==> src/rtl/bomb_countdown.sv <==
// Bomb countdown timer: SS.t BCD digits decremented per 100 ms tick while armed,
// with strike penalties, defuse and a one-cycle boom pulse on expiry.
module bomb_countdown #(
    parameter logic [3:0] INIT_TENS   = 4'd6,
    parameter logic [3:0] INIT_ONES   = 4'd0,
    parameter logic [3:0] PENALTY_S   = 4'd5,
    parameter logic [1:0] MAX_STRIKES = 2'd3
) (
    input  logic       clk,
    input  logic       rst,
    input  logic       tick_100ms,
    input  logic       arm,
    input  logic       pause,
    input  logic       defuse,
    input  logic       strike,
    output logic [3:0] sec_tens,
    output logic [3:0] sec_ones,
    output logic [3:0] tenths,
    output logic [1:0] strikes,
    output logic       running,
    output logic       defused,
    output logic       expired,
    output logic       boom
);

    localparam int unsigned DIGIT_W = 4;
    localparam int unsigned SECS_W  = 7;

    typedef enum logic [2:0] {
        ST_IDLE    = 3'd0,
        ST_RUN     = 3'd1,
        ST_PAUSE   = 3'd2,
        ST_DEFUSED = 3'd3,
        ST_EXPIRED = 3'd4
    } state_t;

    state_t state;

    logic [SECS_W-1:0]  secs;
    logic [SECS_W-1:0]  pen_secs;
    logic [DIGIT_W-1:0] pen_tens;
    logic [DIGIT_W-1:0] pen_ones;
    logic [1:0]         strikes_inc;
    logic               strike_kill;
    logic               tick_last;

    // Strike penalty arithmetic and terminal-count detection
    always_comb begin
        secs        = SECS_W'(sec_tens) * SECS_W'(10) + SECS_W'(sec_ones);
        pen_secs    = secs - SECS_W'(PENALTY_S);
        pen_tens    = DIGIT_W'(pen_secs / SECS_W'(10));
        pen_ones    = DIGIT_W'(pen_secs % SECS_W'(10));
        strikes_inc = (strikes == MAX_STRIKES) ? strikes : strikes + 2'd1;
        strike_kill = (secs < SECS_W'(PENALTY_S))
                   || ((pen_secs == '0) && (tenths == '0))
                   || (strikes_inc >= MAX_STRIKES);
        tick_last   = (sec_tens == '0) && (sec_ones == '0) && (tenths <= DIGIT_W'(1));
    end

    always_ff @(posedge clk) begin
        if (rst) begin
            state    <= ST_IDLE;
            sec_tens <= INIT_TENS;
            sec_ones <= INIT_ONES;
            tenths   <= '0;
            strikes  <= '0;
            running  <= 1'b0;
            defused  <= 1'b0;
            expired  <= 1'b0;
            boom     <= 1'b0;
        end else begin
            boom <= 1'b0;
            case (state)
                ST_IDLE: begin
                    if (arm && !pause) begin
                        state   <= ST_RUN;
                        running <= 1'b1;
                    end
                end
                ST_RUN, ST_PAUSE: begin
                    if (defuse) begin
                        state   <= ST_DEFUSED;
                        running <= 1'b0;
                        defused <= 1'b1;
                    end else if (strike) begin
                        strikes <= strikes_inc;
                        if (strike_kill) begin
                            sec_tens <= '0;
                            sec_ones <= '0;
                            tenths   <= '0;
                            state    <= ST_EXPIRED;
                            running  <= 1'b0;
                            expired  <= 1'b1;
                            boom     <= 1'b1;
                        end else begin
                            sec_tens <= pen_tens;
                            sec_ones <= pen_ones;
                        end
                    end else if (tick_100ms && (state == ST_RUN)) begin
                        if (tick_last) begin
                            sec_tens <= '0;
                            sec_ones <= '0;
                            tenths   <= '0;
                            state    <= ST_EXPIRED;
                            running  <= 1'b0;
                            expired  <= 1'b1;
                            boom     <= 1'b1;
                        end else if (tenths != '0) begin
                            tenths <= tenths - DIGIT_W'(1);
                        end else begin
                            // BCD borrow chain; tick_last guarantees tens never underflows
                            tenths <= DIGIT_W'(9);
                            if (sec_ones != '0) begin
                                sec_ones <= sec_ones - DIGIT_W'(1);
                            end else begin
                                sec_ones <= DIGIT_W'(9);
                                sec_tens <= sec_tens - DIGIT_W'(1);
                            end
                        end
                    end else if (pause) begin
                        state   <= ST_PAUSE;
                        running <= 1'b0;
                    end else if (arm && (state == ST_PAUSE)) begin
                        state   <= ST_RUN;
                        running <= 1'b1;
                    end
                end
                default: begin
                    // DEFUSED and EXPIRED are terminal until reset
                end
            endcase
        end
    end

endmodule
==> config.mk <==
export PLATFORM = ihp-sg13g2
export DESIGN_NAME = bomb_countdown
export DESIGN_NICKNAME = d
export VERILOG_FILES = /design/src/rtl/bomb_countdown.sv
export SDC_FILE = /design/constraint.sdc
export NUM_CORES = 1
export LEC_CHECK = 0
export ABC_AREA = 1
export BUFFER_PORTS_ARGS = -buffer_cell sg13g2_buf_2
export CORE_ASPECT_RATIO = 0.6
export CORE_UTILIZATION = 32
export DETAILED_ROUTE_END_ITERATION = 10
export MAX_ROUTING_LAYER = Metal4
export PLACE_DENSITY = 0.52
export SETUP_SLACK_MARGIN = 0.5
export SKIP_CTS_REPAIR_TIMING = 1
export SYNTH_ARGS = -nofsm -noshare
export SYNTH_HDL_FRONTEND = slang
export SYNTH_SLANG_ARGS = --single-unit
==> constraint.sdc <==
create_clock -name clk -period 2.11 [get_ports clk]
set_clock_uncertainty 0.15 [all_clocks]
set_input_delay 0.211 -clock clk [delete_from_list [all_inputs] [get_ports clk]]
set_output_delay 0.211 -clock clk [all_outputs]
set_load 0.02 [all_outputs]
## Yosys cells after proc, flatten, opt, wreduce, memory -nomap -nowiden

Cells that the tools add are included.
W data, S select, Z words.

| storage, ports and cells | value |
|---|---|
| word-level logic and storage cells | 105 |
| register bits | 21 |
| bits of input ports | 7 |
| output and inout bits | 18 |

| operators by class | value |
|---|---|
| $lt $le $gt $ge | 3 |
| muxes and demuxes | 44 |
| eq/ne operators | 10 |
| add/subtract/negate cells | 6 |
| multiply operators | 1 |
| divide/modulo/power cells | 2 |
| reduce and logical (&&, ||, !) cells | 28 |
| bitwise gates (word level) | 2 |

Operator list:

| kind | number |
|---|---|
| $mux W4 | 17 |
| $mux W3 | 8 |
| $mux W1 | 16 |
| $reduce_and A5 Y1 | 3 |
| $logic_not A4 Y1 | 3 |
| $sub A4 B1 Y4 const B | 3 |
| $reduce_and A4 Y1 | 2 |
| $reduce_bool A4 Y1 | 2 |
| $add A7 B4 Y7 | 1 |
| $div A7 B4 Y7 const B | 1 |
| $logic_not A7 Y1 | 1 |
| $lt A7 B3 Y1 const B | 1 |
| $mod A7 B4 Y7 const B | 1 |
| $sub A7 B3 Y7 const B | 1 |
| $logic_and A1 B1 Y1 | 6 |
| $mul A4 B3 Y6 const B | 1 |
| $ne A3 B3 Y1 const B | 2 |
| $ne A6 B6 Y1 const B | 1 |
| $pmux W3 S2 | 1 |
| $reduce_bool A2 Y1 | 3 |
| $ne A5 B5 Y1 const B | 1 |
| $le A4 B1 Y1 const B | 1 |
| $ne A4 B4 Y1 const B | 1 |
| $eq A3 B1 Y1 const B | 1 |
| 16 further kinds | 18 |

## Depth between registers and ports, before layout

| depth | value |
|---|---|
| word-level depth | 11 |
| depth in mapped cells | 28 |
| gate-level depth less buffers | 28 |

## Worst setup path before layout

No wires, ideal clock.

| path | value |
|---|---|
| path type | reg-to-reg |
| start | register sec_tens[0] |
| end | register sec_ones[1] |
| arrival time | 2.052 ns |
| path slack | -0.216 ns |
| setup time | 0.124 ns |
| stages on the path, launching flop included | 23 |
| path through | dfrbpq_1 nand2_2 o21ai_1 nand2_2 nand2_2 nand2_1 xnor2_1 nand2_2 inv_1 nand2_2 nand3_1 nand4_1 nand3_1 nand3_1 nand2_2 nand2_2 nand2_2 nand2_2 nand3_1 nand3_1 o21ai_1 nand2_1 a21oi_1 |

| between the ends | value |
|---|---|
| longest elaborated chain between the ends | 9 |
| elaborated cells on any way between the ends | 18 |
| those cells by class | add/sub (2); mul (1); div (1); order compare (1); eq/ne (1); mux (4); reduce/logical (8) |

RTL lines:

| item | RTL line | text |
|---|---|---|
| start: declaration | 16 | `output logic [3:0] sec_tens,` |
| start signal: assignment | 96 | `sec_tens <= pen_tens;` |
| start signal: assignment | 117 | `sec_tens <= sec_tens - DIGIT_W'(1);` |
| parallel branches: the longest is 9 deep, another holds $add A7 B4 Y7 | - |  |
| end signal: assignment | 97 | `sec_ones <= pen_ones;` |
| end signal: assignment | 114 | `sec_ones <= sec_ones - DIGIT_W'(1);` |
| end: declaration | 17 | `output logic [3:0] sec_ones,` |

Several ways; the timed one is not identified. The select of a mux whose other input is x is not followed.
A chain may end at the register's enable or synchronous reset.

## Final worst setup path

| path | value |
|---|---|
| start | register sec_tens[0] |
| end | register sec_tens[0] |

| between the ends | value |
|---|---|
| longest elaborated chain between the ends | 9 |
| elaborated cells on any way between the ends | 22 |
| those cells by class | add/sub (3); mul (1); div (1); order compare (1); eq/ne (2); mux (6); reduce/logical (8) |

RTL lines:

| item |
|---|
| parallel branches: the longest is 9 deep, another holds $add A7 B4 Y7 |

Several ways; the timed one is not identified. The select of a mux whose other input is x is not followed.

==> results.yml <==
outcome:
  outcome: "finished with violations"
  failed_checks: "negative setup slack"
routing:
  drtAntennaViolNets: 0
  routed-via-count: 2145
  metal2Wirelength_um: 3720
  highest_layer: "Metal4"
  detailroute.wirelength.metal4_um: 160
  initialDrtViolationCount: 67
  remaining_drc_errors: 0
  routed-wl-metal3_um: 3870
  route.detailed.vias_per_inst: 4.88
  postRouteWirelength_um: 7750
  drt_pass1_iterations: 4
  routed_wire_length_per_instance_um: 17.6
place:
  postPlaceCellArea_um2: 4120
  hpwlAfterDp_um: 5940
  gp_congestion: 0.566
  port_buffers: 24
clock_network:
  cts_tree: "built"
  cts.htree.levels: 2
  clk-insertion-delay-late_ps: 200
  deepest_clock_path_buffer_count: 2
  cts_sink_cnt: 21
  clockRootBuffer: "sg13g2_buf_4"
  cts-buffers-inserted: 5
  cts.clk_slew.worst_paths_ps: 40
final_layout:
  final_nets: 446
  number_of_antenna_repair_diodes: 0
  fillCellCount: 638
  final_std_cell_area_no_fill_um2: 4690
  layout_cell_share_with_drive_strength_beyond_1_pct: 24.3
  finish.utilization_pct: 48.4
  area_growth_syn_to_layout_pct: 47.4
setup_path:
  path_class: "reg2reg"
  critical_path.n_buffers_inverters: 4
  timing.critical_path.cells: "nand2_2 > o21ai_1 > buf_2 > xor2_1 > nand2_1 > nor2_2 > nand2_2 > inv_2 > nand2_2 > nand3_1 > nand4_1 > nand3_1 > nand3_1 > nand2_2 > buf_1 > nand2_2 > nand3_1 > buf_1 > nand3_1 > a221oi_1"
  crit_slowest_cell: "sg13g2_dfrbpq_2"
  critical_path_peak_fanout: 5
  worst-endpoint-arrival_ps: 2370
  timing.critical_path.max_delay_family: "simple AND/OR/NAND/NOR gates"
  worstReg2RegStart: "sec_tens[0]"
  reg2reg_depth: 20
  r2r_slack_ps: -360
  crit-reg2reg-capture: "sec_tens[0]"
  setup.worst_path.end_class: "flip-flop"
  critical_path.startpoint_type: "flip-flop"
  required_ps: 2010
  critical_path.max_stage_delay_ps: 230
  timing.critical_path.depth: 20
floorplanning:
  floorplan.initialDensity_pct: 32.8
  rows: 20
  placeableCoreArea_um2: 9690
  floorplan.io_pins: 25
  die_height_um: 112
  nWellTaps: 0
  die-width_um: 164
  fp.dieArea_um2: 18400
yosys:
  post_synth.cell_area_avg_um2: 11.8
  mappedNetlistArea_um2: 3180
  seq_area_frac_synth_pct: 32.4
  netlist-cell-type-count: 25
  syn-instance-count: 270
  synth.ff_latch_count: 21
  synthesis.yosys.warnings: 1
grt:
  pin_count_of_the_biggest_net_entering_global_routing: 9
  grt_overflow_total: 0
  grt_usage_pct: 7.60
  antenna_violations_before_repair: 0
  grt_pass1_vias: 2145
  wire_length_of_the_first_global_routing_pass_um: 11600
sta:
  rsz_0062_raised_after_global_routing: "true"
  timing.final.setup_violations: 16
  min_period_over_period_pct: 117
  fin_hold_ws_ps: 71.5
  finalCriticalPeriod_ps: 2470
  post-route-worst-setup-slack_ps: -359
  maxSlewHeadroom_pct: 91.3
  number_of_max_fanout_violations_in_the_final_report: 0
  fmax_ghz: 0.405
  tightest_slew_ps: 219
  slew_limit_fails: 0
  final-hold-violation-count: 0
hold_path:
  classification_of_the_worst_slack_hold_path: "in2reg"
  min_path_cells: 2
  holdPathEnd: "sec_tens[0]"
  worstHoldStart: "rst"
run:
  max_cap_violations: 0
## routing by layer
layer / global-route usage [%] / up-vias
Metal5: - / -
Metal3: 10.6 / 27
Metal1: - / 1204
Metal4: 0 / 0
Metal2: 11.2 / 914
## per-stage QoR
stage          cells  setup TNS [ps]  worst slack (ps)
5_1_grt          440           -6260              -547
6_report         440           -3350              -359
4_1_cts          397           -1220              -320
3_5_place_dp     389           -1080              -299
2_1_floorplan    290            -285              -106
3_3_place_gp     389           -1010              -286
## placed cells by master, fill, tap and decap left out
master	instances
sg13g2_nand4_1	4
sg13g2_nor4_1	1
sg13g2_a21oi_2	6
sg13g2_a21oi_1	25
sg13g2_a21o_1	1
sg13g2_nor2b_1	4
sg13g2_nand2_2	33
sg13g2_nand2b_2	1
sg13g2_nor2_1	28
sg13g2_buf_4	6
sg13g2_nor3_1	4
sg13g2_buf_2	30
sg13g2_tiehi	21
sg13g2_nand2b_1	3
sg13g2_dfrbpq_2	5
sg13g2_xnor2_1	10
sg13g2_buf_1	110
sg13g2_and2_1	4
sg13g2_inv_2	7
sg13g2_xor2_1	5
sg13g2_inv_1	31
sg13g2_nor3_2	5
sg13g2_a221oi_1	2
sg13g2_o21ai_1	14
sg13g2_dfrbpq_1	16
sg13g2_nand3_1	16
sg13g2_inv_4	3
sg13g2_nor2_2	9
sg13g2_nand2_1	34
sg13g2_buf_8	2
## synthesized netlist by cell type
| cell | number | area, um2 |
|---|---|---|
| sg13g2_xnor2_1 | 10 | 145 |
| sg13g2_nor2b_1 | 4 | 36.3 |
| sg13g2_nand2_1 | 45 | 327 |
| sg13g2_inv_4 | 1 | 10.9 |
| sg13g2_inv_2 | 3 | 21.8 |
| sg13g2_tiehi | 1 | 7.26 |
| sg13g2_nor2_2 | 4 | 43.5 |
| sg13g2_and2_1 | 4 | 36.3 |
| sg13g2_a221oi_1 | 2 | 29.0 |
| sg13g2_nand2_2 | 22 | 240 |
| sg13g2_dfrbpq_1 | 21 | 1030 |
| sg13g2_nand3_1 | 16 | 145 |
| sg13g2_inv_1 | 34 | 185 |
| sg13g2_nor4_1 | 1 | 10.9 |
| sg13g2_nand2b_2 | 1 | 14.5 |
| sg13g2_nor3_1 | 9 | 81.6 |
| sg13g2_a21oi_1 | 30 | 272 |
| sg13g2_xor2_1 | 5 | 72.6 |
| sg13g2_a21oi_2 | 1 | 14.5 |
| sg13g2_nand4_1 | 4 | 43.5 |
| sg13g2_o21ai_1 | 14 | 127 |
| sg13g2_a21o_1 | 1 | 12.7 |
| sg13g2_nor2_1 | 33 | 240 |
| sg13g2_buf_1 | 1 | 7.26 |
| sg13g2_nand2b_1 | 3 | 27.2 |
## worst max-delay path by stage
stage,endpoint,slack (ps),start
3_3_place_gp,sec_tens[0],-290,sec_tens[1]
3_5_place_dp,sec_tens[0],-300,sec_tens[1]
4_1_cts,sec_tens[0],-320,sec_tens[0]
6_report,sec_tens[0],-360,sec_tens[0]
2_1_floorplan,sec_ones[2],-110,sec_tens[0]
5_1_grt,sec_tens[0],-550,sec_tens[1]
## registers in the layout (all words and copies together), names as in the netlist
| register | count |
|---|---|
| running | 1 |
| strikes | 2 |
| sec_ones | 4 |
| expired | 1 |
| defused | 1 |
| sec_tens | 4 |
| boom | 1 |
| tenths | 4 |
| state | 3 |
## kinds of logic after synthesis
group,count (synthesis),synth area share [%]
AND/OR/NAND/NOR,146,39.2
AO/OA/AOI/OAI,48,14.3
XOR/XNOR,15,6.85
buffers and inverters,39,7.08
flip-flops,21,32.4
other,1,0.228
## final cells by class
| cell class | count | area [um2] | area share [%] |
|---|---|---|---|
| clock inverters | 3 | 16.3 | 0.348 |
| multi-input cells | 209 | 2040 | 43.5 |
| tie cells | 21 | 152 | 3.25 |
| clock buffers | 5 | 72.6 | 1.55 |
| flip-flops and latches | 21 | 1040 | 22.1 |
| repair buffers | 143 | 1130 | 24.2 |
| inverters | 38 | 236 | 5.03 |
Power is not shown: default switching activity piles up to over one toggle a cycle in this logic, so the estimate is an artifact.
